<file path="src/rtl/booth_serial_mult_ctrl.sv">
// Radix-2 Booth serial multiplier: one recoded digit of B per cycle, with the
// partial product accumulated into a WA+WB-bit result behind a start/done handshake.

module booth_digit_cell #(
  parameter int W = 7
) (
  input  logic [1:0]   enc,
  input  logic [W-1:0] mcand,
  output logic [W-1:0] term
);
  // enc: 00 -> 0, 01 -> +1, 11 -> -1 (10 is never produced)
  always_comb begin
    term = '0;
    case (enc)
      2'b01:   term = mcand;
      2'b11:   term = -mcand;
      default: term = '0;
    endcase
  end
endmodule

module booth_serial_mult_ctrl #(
  parameter int WA = 3,
  parameter int WB = 4
) (
  input  logic             clk,
  input  logic             rst,
  input  logic             start,
  input  logic [WA-1:0]    A,
  input  logic [WB-1:0]    B,
  output logic             busy,
  output logic             done,
  output logic [WA+WB-1:0] prod
);
  localparam int P  = WA + WB;
  localparam int CW = (WB > 1) ? $clog2(WB) : 1;
  localparam logic [CW-1:0] LAST = CW'(WB - 1);

  typedef enum logic [1:0] {IDLE, RUN, DONE} state_t;

  state_t        state;
  logic [P-1:0]  a_sh, acc, term, sum, a_ext;
  logic [WB-1:0] b_sh;
  logic          b_prev;
  logic [CW-1:0] cnt;
  logic [1:0]    enc;

  // A is sign-extended to full width first so that negating the most
  // negative multiplicand cannot overflow.
  assign a_ext = {{WB{A[WA-1]}}, A};

  // Pair (b[i], b[i-1]): 01 -> +1, 10 -> -1, 00/11 -> 0
  assign enc = {b_sh[0] & ~b_prev, b_sh[0] ^ b_prev};

  booth_digit_cell #(.W(P)) u_cell (
    .enc   (enc),
    .mcand (a_sh),
    .term  (term)
  );

  assign sum = acc + term;

  // a_sh carries A << i and b_sh exposes b[i] at bit 0, so no barrel shifter.
  always_ff @(posedge clk) begin
    if (rst) begin
      state  <= IDLE;
      busy   <= 1'b0;
      done   <= 1'b0;
      prod   <= '0;
      acc    <= '0;
      cnt    <= '0;
      a_sh   <= '0;
      b_sh   <= '0;
      b_prev <= 1'b0;
    end else begin
      case (state)
        IDLE, DONE: begin
          done <= 1'b0;
          if (start) begin
            a_sh   <= a_ext;
            b_sh   <= B;
            b_prev <= 1'b0;
            acc    <= '0;
            cnt    <= '0;
            busy   <= 1'b1;
            state  <= RUN;
          end else begin
            busy   <= 1'b0;
            state  <= IDLE;
          end
        end
        RUN: begin
          acc    <= sum;
          a_sh   <= a_sh << 1;
          b_prev <= b_sh[0];
          b_sh   <= b_sh >> 1;
          cnt    <= cnt + CW'(1);
          if (cnt == LAST) begin
            prod  <= sum;
            done  <= 1'b1;
            busy  <= 1'b0;
            state <= DONE;
          end
        end
        default: begin
          busy  <= 1'b0;
          done  <= 1'b0;
          state <= IDLE;
        end
      endcase
    end
  end
endmodule

</file>
<file path="config.mk">
export PLATFORM = ihp-sg13g2
export DESIGN_NAME = booth_serial_mult_ctrl
export DESIGN_NICKNAME = d
export VERILOG_FILES = /design/src/rtl/booth_serial_mult_ctrl.sv
export SDC_FILE = /design/constraint.sdc
export NUM_CORES = 1
export LEC_CHECK = 0
export ABC_AREA = 1
export BUFFER_PORTS_ARGS = -buffer_cell sg13g2_buf_2
export CORE_UTILIZATION = 25
export CTS_CLUSTER_SIZE = 4
export DETAILED_ROUTE_END_ITERATION = 7
export PLACE_DENSITY = 0.48
export SYNTH_ARGS = -nofsm -noshare
export SYNTH_HDL_FRONTEND = slang
export SYNTH_SLANG_ARGS = --single-unit
export TNS_END_PERCENT = 30
</file>
<file path="constraint.sdc">
create_clock -name clk -period 1.8 [get_ports clk]
set_clock_uncertainty 0.05 [all_clocks]
set_input_delay 0.09 -clock clk [delete_from_list [all_inputs] [get_ports clk]]
set_output_delay 0.09 -clock clk [all_outputs]
set_load 0.01 [all_outputs]
</file>
# --- Word level (Yosys, flattened, before mapping) ---
# Index checks and enable logic that the tools add are counted.
word_totals:
  out_inout_bits: 9
  latchBits: 0
  register_bits: 32
  romBits: 0
  inputBits: 10
  elab_cells: 46
  memories: 0
  ramBits: 0
classes:
  bitwise: 4
  n_lt_le_gt_ge: 0
  div_mod_pow: 0
  add_sub_neg: 3
  muxes: 17
  reduce_logical: 6
  multipliers: 0
  n_eq_ne: 7
  n_shift: 0
ops:
  columns: ["operator", "n"]
  rows:
  - ["one-hot mux 7 bit (2 select lines)", 3]
  - ["2-to-1 mux 7 bit", 2]
  - ["one-hot mux 2 bit (2 select lines)", 2]
  - ["one-hot mux 4 bit (2 select lines)", 1]
  - ["adder 7 bit", 1]
  - ["negation 7 bit", 1]
  - ["equality test 2 bit, second input constant", 3]
  - ["equality test 2 x 1 -> 1 bit, second input constant", 2]
  - ["2-to-1 mux 1 bit", 4]
  - ["2-to-1 mux 2 bit", 2]
  - ["2-to-1 mux 4 bit", 1]
  - ["inequality test 2 bit, second input constant", 2]
  - ["one-hot mux 1 bit (2 select lines)", 2]
  - ["AND reduction 2 bit", 2]
  - ["OR reduction 2 bit", 2]
  - ["adder 2 x 1 -> 2 bit, second input constant", 1]
  - ["zero test 2 bit", 1]
  - ["inverter 1 bit", 2]
  - ["nonzero test 2 bit", 1]
  - ["AND 1 bit", 1]
  - ["XOR 1 bit", 1]

# --- Longest topological paths before layout ---
# Gate-level depths: netlist of run 1.
logic_depth:
  word_depth: 6
  depth_mapped: 18
  mapped_depth_nobuf: 18

# --- By module ---
# A second synthesis of run 1 with hierarchy kept.
unflattened:
  cells_unflattened: 199
  hier_area_um2: 3026.3
modules_own_cells:
  columns: ["module", "cells_per_inst", "area_each_um2", "seq_area_each_um2", "n_inst"]
  rows:
  - ["booth_serial_mult_ctrl", 167, 2745.1, 1518.7, 1]
  - ["booth_digit_cell", 32, 281.2, 0.0, 1]

# --- Worst setup path before layout of run 1 ---
# OpenSTA, ideal clock, no wires.
synth_path:
  kind: "register to register"
  start: "reg b_prev"
  end: "reg prod[6]"
  n_path_buf: 0
  required_time_ns: 1.621
  path_slack_ns: 0.304
  period_less_slack_ns: 1.496
  stages_incl_launch_ff: 16
  arrival_ns: 1.316
  cell_sequence: "dfrbpq_1 > xor2_1 > nor2b_1 > nor2b_1 > o21ai_1 > nand2_2 > nand2_2 > nand2_2 > nand2_2 > nand2_2 > nand2_2 > nand2_1 > nand2_1 > nand2_2 > nand2_1 > a21oi_2"
synth_between:
  elab_chain_cells: 5
synth_rtl:
  columns: ["item", "line_no", "rtl"]
  rows:
  - ["start: declaration", "44", "logic b_prev;"]
  - ["start signal: assignment", "95", "b_prev <= b_sh[0];"]
  - ["inverter 1 bit", "53", "assign enc = {b_sh[0] & ~b_prev, b_sh[0] ^ b_prev};"]
  - ["AND 1 bit", "53", null]
  - ["equality test 2 bit or equality test 2 x 1 -> 1 bit (tied branches)", "14", "case (enc)"]
  - ["one-hot mux 7 bit (2 select lines) (*)", "14", null]
  - ["adder 7 bit (*)", "61", "assign sum = acc + term;"]
  - ["end signal: assignment", "99", "prod <= sum;"]
  - ["end: declaration", "33", "output logic [WA+WB-1:0] prod"]
# Every way passes the cells marked *; elsewhere a longest branch is shown, timed or not.
# A chain may end at the register's enable or synchronous reset.

# --- Worst setup path after layout of run 1 ---
layout_path:
  start: "reg a_sh[0]"
  end: "reg prod[6]"
layout_between:
  elab_chain_cells: 3
layout_rtl:
  columns: ["item", "line_no", "rtl"]
  rows:
  - ["start: declaration", "42", "logic [P-1:0] a_sh, acc, term, sum, a_ext;"]
  - ["start signal: assignment", "80", "a_sh <= a_ext;"]
  - ["start signal: assignment", "94", "a_sh <= a_sh << 1;"]
  - ["negation 7 bit", "16", "2'b11: term = -mcand;"]
  - ["one-hot mux 7 bit (2 select lines) (*)", "14", null]
  - ["adder 7 bit (*)", "61", null]
# Marked as above.

==> results of run 1 <==
==> power by group through the flow <==
| stage | clock, mW | sequential, mW | combinational, mW |
|---|---|---|---|
| 2_1_floorplan | 0 | 0.989 | 0.123 |
| 3_3_place_gp | 0 | 0.993 | 0.164 |
| 3_5_place_dp | 0 | 0.994 | 0.164 |
| 4_1_cts | 0.369 | 0.983 | 0.167 |
| 5_1_grt | 0.398 | 0.985 | 0.189 |
| 6_report | 0.349 | 0.983 | 0.165 |
==> sequential cells by signal (all words and copies together) (netlist names) <==
register  flops
cnt           2
acc           7
b_sh          4
a_sh          7
done          1
b_prev        1
prod          7
state         2
==> cells by family (layout without fill, tap and decap cells) <==
kind of cell / count (synthesis) / after routing / synth area share [%]
AOI/OAI and AO/OA: 40 / 40 / 14.0
and+or+nand+nor: 86 / 86 / 24.0
xor gates and xnor gates: 12 / 12 / 5.81
DFF: 31 / 31 / 50.6
other: 1 / 31 / 0.242
buffers and inverters: 27 / 62 / 5.32
==> routing by layer <==
layer	global-route usage (%)	vias to the layer above
Metal4	0	0
Metal2	9.31	573
Metal1	-	775
Metal3	6.35	6
Metal5	0	-
==> through the flow <==
step	setup slack (ns)	std cells	hold WS [ns]	cell area (um2)
floorplan	0.304	227	0.168	3220
global placement	0.286	250	0.231	3410
detailed placement	0.293	250	0.228	3410
CTS	0.276	262	0.00467	3580
global route	0.105	262	0.0140	3580
finish	0.290	262	0.0213	3580
==> final timing paths <==
path              startpoint      end  slack [ns]  depth (start not counted)
setup / recovery     a_sh[0]  prod[6]        0.29                         13
hold / removal          B[3]  b_sh[3]        0.02                          3
setup reg to reg     a_sh[0]  prod[6]        0.29                         13
hold reg to reg       cnt[1]   cnt[1]        0.24                          2
==> layout make-up <==
cell class	count	area share, %
clock buffers	9	3.65
tie cells	31	6.28
repair buffers	30	7.49
inverters	22	3.39
clock inverters	1	0.152
flip-flops and latches	31	42.4
multi-input cells	138	36.7
==> placed cells by master (no fill, tap or decap), types with 7 or more instances in the layout <==
cell	instances
a21oi_1	14
buf_2	18
nand3_1	12
nand2_2	8
nor2b_1	7
dfrbpq_1	31
buf_4	9
a221oi_1	7
tiehi	31
buf_1	10
xnor2_1	8
o21ai_1	13
nor2_1	23
inv_1	22
nand2_1	24
==> worst max-delay path, cell delays in order (launching register included) <==
cell	delay (ns)
dfrbpq_1	0.23
nor2_1	0.10
nand2_1	0.09
o21ai_1	0.14
inv_1	0.05
a21oi_1	0.09
nand2b_1	0.09
nand2_1	0.05
xnor2_1	0.09
nand2_1	0.07
xor2_1	0.11
nand3_1	0.12
nand2_1	0.07
a21oi_2	0.05
==> out/qor.txt, run 1 <==
Status: finished, final reports clean
Fin crit share: 83.9%
Global route overflow: 0
Critical Path Start Type: flip-flop
Ys Warns: 1
Final Util: 31.1%
Dpl hpwl: 4150 um
Initial antenna violation count: 0
Predominant post-synthesis flop cell: dfrbpq_1
Initial drt markers: 90
Highest ir drop seen on vdd: 0.00376 V
Register bit count reported by yosys: 31
Max-slew headroom: 91.4%
Nets: 273
Area growth, synth to finish: 19.5%
Global Route Usage Sum: 3.83%
Area contributors post-synth: dfrbpq_1 51%, nand2_1 5.8%, nor2_1 5.6%, a21oi_1 4.2%, o21ai_1 3.9%
Share of layout cells above drive strength 1: 15.6%
Antenna-violating nets left: 0
Clock share of power: 23.3%
Sequential group share of total power: 65.7%
Antenna diodes: 0
Register area: 1520 um2
PD cells: 418 nW/um2
Crit. End Element: flip-flop
Tap cells: 0
Site Rows: 28
Starting Density: 26.0%
Internal power: 1.22 mW
Number of global-route vias before repair: 1477
WL Metal2: 2930 um
Metal3 wire len: 2380 um
Routed wire length: 5350 um
Setup TNS: 0 ns
Fmax: 662 MHz
Post-Syn Instances: 197
RePlAce Congestion: 0.460
Core Area: 11500 um2
Most frequent cells after synthesis: 31 x dfrbpq_1, 24 x nand2_1, 23 x nor2_1
Final Critical Period: 1.51 ns
Worst EP required: 1.85 ns
Post-CTS sizing: 0
Finish-stage setup viols: 0
Final Slew Violations: 0
Sw Ratio: 18.7%
Area of the multi-input gates: 1310 um2
Post-synth design cell area: 3000 um2
H-tree level count: 3
Sequential fraction of the synthesis area: 50.6%
Final hold violations: 0
Design Power: 1.50 mW
WS Path Type: reg2reg
Clock latency at the later pin of the worst-skew pair: 0.22 ns
Boundary Pins: 19
Leak: 502 nW
Clk sinks: 31
IO buf count: 18
Yosys top cell by area: dfrbpq_1
TritonCTS clock tree: done
Vias/cell: 5.17
Clk slew on worst S/H paths: 0.04 ns
Clock Path Buffers: 2
NetSw: 0.280 mW
Wire length per cell: 20.4 um
Postcts setup bufs: 0
Unrepaired setup endpoints after global routing: no
Max-cap check violation count: 0
Combinational share of power: 11.0%
Fillers: 804
Hold buffer count at CTS: 2
Top-area cell type share of the netlist area: 50.6%
Die boundary height: 145 um
Synth cell types: 25
Die Wd: 145 um
Max Used Layer: Metal4
Most frequent cell after synthesis: dfrbpq_1
First-pass GRT wire length: 8720 um
Worst-Margin Slew: 0.216 ns
Crit path arrival time: 1.56 ns
Routed wl Metal4: 42 um
Pins over their fanout limit: 0
Crit Path Max Fanout: 6
Root buf cell: buf_4
CTS Buf Count: 9
First-pass DRT Iterations: 4
Syn Area/Cell: 15.2 um2
Largest net degree at the start of global routing: 9
Hold crit path type: in2reg
Die area: 20900 um2
Routed vias: 1354
Residual DRC: 0
No activity file was read; power rests on OpenSTA's default activity.
==> run 2: changes to the inputs <==
--- a/config.mk
+++ b/config.mk
@@ -5,12 +5,12 @@
 export SDC_FILE = /design/constraint.sdc
 export NUM_CORES = 1
 export LEC_CHECK = 0
-export ABC_AREA = 1
+export ABC_AREA = 0
 export BUFFER_PORTS_ARGS = -buffer_cell sg13g2_buf_2
 export CORE_UTILIZATION = 25
 export CTS_CLUSTER_SIZE = 4
 export DETAILED_ROUTE_END_ITERATION = 7
-export PLACE_DENSITY = 0.48
+export PLACE_DENSITY = 0.47
 export SYNTH_ARGS = -nofsm -noshare
 export SYNTH_HDL_FRONTEND = slang
 export SYNTH_SLANG_ARGS = --single-unit
==> constraint.sdc (replaced) <==
create_clock -name clk -period 1.4 [get_ports clk]
set_clock_uncertainty 0.05 [all_clocks]
set_input_delay 0.07 -clock clk [delete_from_list [all_inputs] [get_ports clk]]
set_output_delay 0.07 -clock clk [all_outputs]
set_load 0.01 [all_outputs]
==> run 2 against run 1 <==
The run now ends with setup timing unresolved. Combinational power rose by 65%. Global-route usage rose by 0.60 points. Area after synthesis rose by 17%. Critical endpoint is now acc[5].
==> out/qor.txt, run 2 <==
Status: finished with violations
Failing checks: setup timing
Sw Ratio: 19.6%
R2r setup slk: -0.24 ns
Starting Density: 26.2%
Max-slew headroom: 91.8%
Die area: 23600 um2
Ys Warns: 1
Worst-Margin Slew: 0.205 ns
Critical Path Start Type: flip-flop
First-pass DRT Iterations: 4
Residual DRC: 0
Post-synth design cell area: 3510 um2
Design Power: 1.98 mW
Die boundary height: 153 um
Global route overflow: 0
Simple-gate share of the synthesized area: 25.1%
First-pass GRT wire length: 11900 um
Reg2Reg Capture Point: acc[5]
Syn Area/Cell: 15.3 um2
CTS Buf Count: 9
Root buf cell: buf_4
WL Metal2: 3760 um
Dpl hpwl: 5600 um
Crit Path Max Fanout: 7
WS Path Type: reg2reg
Die Wd: 153 um
Top-area cell type share of the netlist area: 43.3%
Worst EP required: 1.46 ns
Highest ir drop seen on vdd: 0.00592 V
Post-layout worst setup margin: -0.242 ns
Clk slew on worst S/H paths: 0.04 ns
Initial antenna violation count: 0
Highest-count cells in the layout ignoring fill and taps: 64 x buf_1, 39 x nor2_1, 31 x tiehi
Final Slew Violations: 0
Crit. End Element: flip-flop
PD cells: 443 nW/um2
Register bit count reported by yosys: 31
Largest family of logic cells by synthesized area: simple AND/OR/NAND/NOR gates
Clk sinks: 31
Most frequent cells after synthesis: 39 x nor2_1, 31 x dfrbpq_1, 18 x a21oi_1
Number of global-route vias before repair: 2056
Synth cell types: 30
Antenna-violating nets left: 0
NetSw: 0.389 mW
Sequential group share of total power: 63.4%
Unrepaired setup endpoints after global routing: yes
Antenna diodes: 0
Post-Syn Instances: 230
Compound-gate portion of the synthesized area: 17.9%
Worst slack, placed: -0.349 ns
Commonest non-fill, non-tap cell in the layout: buf_1
IO buf count: 18
Area contributors post-synth: dfrbpq_1 43%, nor2_1 8.1%, a221oi_1 5.0%, a21oi_1 4.7%, o21ai_1 4.1%
Predominant post-synthesis flop cell: dfrbpq_1
Fmax: 609 MHz
Sequential fraction of the synthesis area: 43.3%
Metal3 wire len: 3250 um
Fin crit share: 117%
Site Rows: 30
Pins over their fanout limit: 0
Top flop regs: a_sh (7), acc (7), prod (7)
Worst setup path start: a_sh[1]
Initial drt markers: 74
Tap cells: 0
Core Area: 13400 um2
H-tree level count: 3
Post-synthesis xor/xnor area fraction: 4.96%
Mux cell area share after synthesis: 1.03%
Internal power: 1.60 mW
Wire length per cell: 20.2 um
Routed wl Metal4: 65 um
Final Critical Period: 1.64 ns
Clock latency at the later pin of the worst-skew pair: 0.23 ns
Finish-stage setup viols: 10
Combinational share of power: 13.7%
Area growth, synth to finish: 27.8%
Clock share of power: 22.9%
FF-to-FF Start: a_sh[1]
Leak: 567 nW
Crit path to: acc[5]
Boundary Pins: 19
Largest net degree at the start of global routing: 9
Most frequent cell after synthesis: nor2_1
RePlAce Congestion: 0.469
Routed vias: 1927
Worst Reg-to-Reg Cells: 9
Global Route Usage Sum: 4.43%
Share of layout cells above drive strength 1: 14.2%
TritonCTS clock tree: done
Clock Path Buffers: 2
Yosys top cell by area: dfrbpq_1
Crit path arrival time: 1.70 ns
Routed wire length: 7100 um
Final hold violations: 0
Vias/cell: 5.49
Max-cap check violation count: 0
Hold crit path type: in2reg
Nets: 362
[run 2: changes by cell type after synthesis, sizes merged, moves of 4 or more]
cell and change:
inv -11, nor2 +15, nand2 -17, a22oi +7, nor3 +6, nand3 -6, buf +8, and2 +4
a221oi +5, nor4 +4
[run 2: worst min-delay path by stage]
stage | startpoint | end | slack (ns) | cells after the start
2_1_floorplan | A[0] | a_sh[0] | 0.15 | 2
3_3_place_gp | A[0] | a_sh[0] | 0.22 | 3
3_5_place_dp | A[0] | a_sh[0] | 0.23 | 3
4_1_cts | B[2] | b_sh[2] | 0.02 | 3
5_1_grt | B[2] | b_sh[2] | 0.02 | 3
6_report | B[2] | b_sh[2] | 0.03 | 3
[run 2: timing repair]
action / CTS / global route
pin swaps: 8 / 12
setup buffers: 6 / 4
hold buffers: 2 / 0
resized for setup: 6 / 7
setup endpoints to repair: 9 / 12
gates cloned: 0 / 0
hold endpoints to repair: 2 / 0
[run 2: power by group through the flow]
stage          clock network [mW]  logic [mW]  registers, mW
2_1_floorplan                   0       0.171           1.27
4_1_cts                     0.478       0.263           1.26
5_1_grt                     0.524       0.308           1.26
3_5_place_dp                    0       0.247           1.27
6_report                    0.454       0.272           1.26
3_3_place_gp                    0       0.245           1.27
[run 2: final cells by class]
class	instances	area [um2]
Inverter	11	59.9
Fill cell	923	8910
Timing Repair Buffer	94	780
Sequential cell	31	1530
Multi-Input combinational cell	174	1760
Tie cell	31	225
Clock inverter	1	5.44
Clock buffer	9	131
[run 2: kinds of logic (layout without fill, tap and decap cells)]
family / Yosys count / after routing
AND/OR/NAND/NOR: 101 / 101
AO/OA/AOI/OAI: 59 / 59
flip-flops: 31 / 31
buffers and inverters: 24 / 115
XOR/XNOR: 12 / 12
multiplexers: 2 / 2
other: 1 / 31
[run 2: per-stage QoR]
stage / cells / instance area (um2) / util, % / setup TNS (ns) / hold slack [ns]
after floorplan: 260 / 3740 / - / -1.26 / 0.148
after global placement: 330 / 4190 / 31.3 / -1.92 / 0.220
after detailed placement: 330 / 4190 / 31.3 / -1.75 / 0.226
after CTS: 348 / 4430 / 33.1 / -1.71 / 0.0206
after global routing: 351 / 4480 / 33.5 / -2.95 / 0.0218
final: 351 / 4480 / 33.5 / -1.46 / 0.0269
[run 2: critical path: stages, from the launching register on]
cell and delay (ns):
dfrbpq_2 0.20, buf_2 0.12, nand2b_1 0.07, a21o_1 0.13, a221oi_1 0.17, a221oi_1 0.15, a221oi_1 0.22, nand3b_1 0.18
or4_1 0.19, nand3_1 0.04
[run 2: layer usage]
| layer | GRT usage (%) | share of wire [%] | vias to the layer above |
|---|---|---|---|
| Metal2 | 10.8 | 53 | 856 |
| Metal3 | 7.30 | 46 | 18 |
| Metal5 | 0 | 0.30 | - |
| Metal4 | 0 | 0.92 | 2 |
| Metal1 | - | - | 1051 |
==> run 3: changes to the inputs <==
--- a/config.mk
+++ b/config.mk
@@ -11,6 +11,7 @@
 export CTS_CLUSTER_SIZE = 4
 export DETAILED_ROUTE_END_ITERATION = 7
 export PLACE_DENSITY = 0.47
+export REMOVE_ABC_BUFFERS = 1
 export SYNTH_ARGS = -nofsm -noshare
 export SYNTH_HDL_FRONTEND = slang
 export SYNTH_SLANG_ARGS = --single-unit
==> run 3 against run 2 <==
The run still ends with setup timing unresolved. Sequential power barely moved. Via count shrank 0.52%. Register-to-register slack lost 0.09 ns. Fmax decreased by 5.1%. Cell count up 1.7%. Flip-flop and latch count did not move. Die area unchanged. Critical path depth rose by 2. Critical endpoint unchanged. Largest power group unchanged.
==> out/qor.txt, run 3 (same netlist as run 2, synthesis figures left out) <==
Worst EP required: 1.45 ns
Hold path depth: 3
Cell depth of the worst setup path: 11
Root buf cell: buf_4
Fillers: 924
Crit path arrival time: 1.78 ns
Residual DRC: 0
Initial drt markers: 112
H-tree level count: 3
Routed vias: 1917
Critical Path Start Type: flip-flop
Antenna-violating nets left: 0
Largest net degree at the start of global routing: 9
Routed wire length: 7020 um
Tap cells: 0
Initial antenna violation count: 0
Hold crit path type: in2reg
Clock share of power: 23.0%
RePlAce Congestion: 0.462
Fin crit share: 124%
Pins over their fanout limit: 0
Wire length per cell: 19.7 um
Sw Ratio: 19.9%
Setup TNS: -1.61 ns
Top flop regs: a_sh (7), acc (7), prod (7)
Finish-stage setup viols: 10
Global route overflow: 0
Final hold violations: 0
TritonCTS clock tree: done
Crit. End Element: flip-flop
First-pass GRT wire length: 11400 um
CTS Buf Count: 9
Die boundary height: 153 um
Antenna diodes: 0
Worst-Margin Slew: 0.228 ns
Worst Reg-to-Reg Cells: 11
First-pass DRT Iterations: 4
Reg2Reg Capture Point: acc[5]
Vias/cell: 5.37
IO buf count: 18
Max-slew headroom: 90.9%
PD cells: 440 nW/um2
NetSw: 0.398 mW
Site Rows: 30
CP dominant cell by count: a221oi_1
Combinational share of power: 14.1%
Worst slack, placed: -0.341 ns
Internal power: 1.60 mW
Clk sinks: 31
Global Route Usage Sum: 4.24%
Worst path cell trace: buf_8 > nor4_2 > buf_2 > nor2_2 > a221oi_1 > nor2_1 > a221oi_1 > buf_1 > nand3b_1 > or4_1 > nand3_1
Clk slew on worst S/H paths: 0.04 ns
R2r setup slk: -0.33 ns
Worst path top cell family by delay: simple AND/OR/NAND/NOR gates
Critical-path top delay cell: a221oi_1
Final Util: 33.9%
Leak: 562 nW
FF-to-FF Start: a_sh[1]
Core Area: 13400 um2
Boundary Pins: 19
Crit path buf inv count: 3
Highest ir drop seen on vdd: 0.00366 V
Post-layout worst setup margin: -0.330 ns
Hold Path Origin: B[2]
Final Slew Violations: 0
Nets: 368
Worst Hold Endpoint: b_sh[2]
Area growth, synth to finish: 29.5%
Max-cap check violation count: 0
Clock latency at the later pin of the worst-skew pair: 0.23 ns
Failing checks: setup timing
Dpl hpwl: 5380 um
Die area: 23600 um2
Share of layout cells above drive strength 1: 16.5%
Highest-count cells in the layout ignoring fill and taps: 62 x buf_1, 36 x nor2_1, 34 x buf_2
Clock Path Buffers: 2
Die Wd: 153 um
Status: finished with violations
Starting Density: 26.2%
Fmax: 578 MHz
Unrepaired setup endpoints after global routing: yes
WS Path Type: reg2reg
Number of global-route vias before repair: 1998
Sequential group share of total power: 62.8%
Crit Path Max Fanout: 5
Largest stage delay on the critical path: 0.23 ns
Commonest non-fill, non-tap cell in the layout: buf_1
Final Critical Period: 1.73 ns
-- run 3: cell count changes in the layout (fill, tap and decap cells not counted), sizes merged --
cell | before | now
buf | 101 | 106
dlygate4sd3 | 2 | 3
-- run 3: final cells by class --
| cell class | instances | area, um2 | area share, % |
|---|---|---|---|
| Multi-Input combinational cell | 174 | 1770 | 38.9 |
| Sequential cell | 31 | 1530 | 33.6 |
| Timing Repair Buffer | 100 | 831 | 18.3 |
| Tie cell | 31 | 225 | 4.95 |
| Clock buffer | 9 | 131 | 2.88 |
| Inverter | 11 | 59.9 | 1.32 |
| Clock inverter | 1 | 5.44 | 0.120 |
-- run 3: timing repair --
action                     CTS  global route
hold endpoints to repair     4             0
pin swaps                    9            16
setup buffers                8             4
setup endpoints to repair   10            11
hold buffers                 3             0
gates resized for setup      9            10
-- run 3: layer usage --
layer,global-route usage (%),vias up,wire length (um)
Metal5,0,-,0
Metal4,0,0,105
Metal3,7.30,20,3230
Metal2,9.95,830,3690
Metal1,-,1067,-
-- run 3: worst max-delay path by stage --
stage                        from  endpoint  slack (ns)
after global routing      a_sh[1]    acc[5]       -0.42
after global placement    a_sh[0]    acc[6]       -0.32
after detailed placement  a_sh[0]    acc[6]       -0.34
after CTS                 a_sh[0]    acc[6]       -0.32
after floorplan            b_prev    acc[5]       -0.25
final                     a_sh[1]    acc[5]       -0.33
-- run 3: per-stage QoR --
| stage | instances | hold WS (ns) | total power [mW] | instance area, um2 |
|---|---|---|---|---|
| final | 357 | 0.0155 | 2.00 | 4540 |
| after global placement | 332 | 0.219 | 1.52 | 4190 |
| after floorplan | 247 | 0.0727 | 1.40 | 3520 |
| after global routing | 357 | 0.0366 | 2.10 | 4540 |
| after CTS | 353 | 0.00589 | 2.00 | 4470 |
| after detailed placement | 332 | 0.223 | 1.52 | 4190 |
-- run 3: power groups by stage --
stage | sequential (mW) | clock, mW | combinational [mW]
finish | 1.26 | 0.461 | 0.282
global route | 1.26 | 0.527 | 0.319
CTS | 1.25 | 0.478 | 0.271
detailed placement | 1.27 | 0 | 0.251
global placement | 1.27 | 0 | 0.250
floorplan | 1.27 | 0 | 0.135
-- run 3: worst min-delay path: stages --
cell     delay, ns
buf_2         0.06
a22oi_1       0.07
a21oi_1       0.06
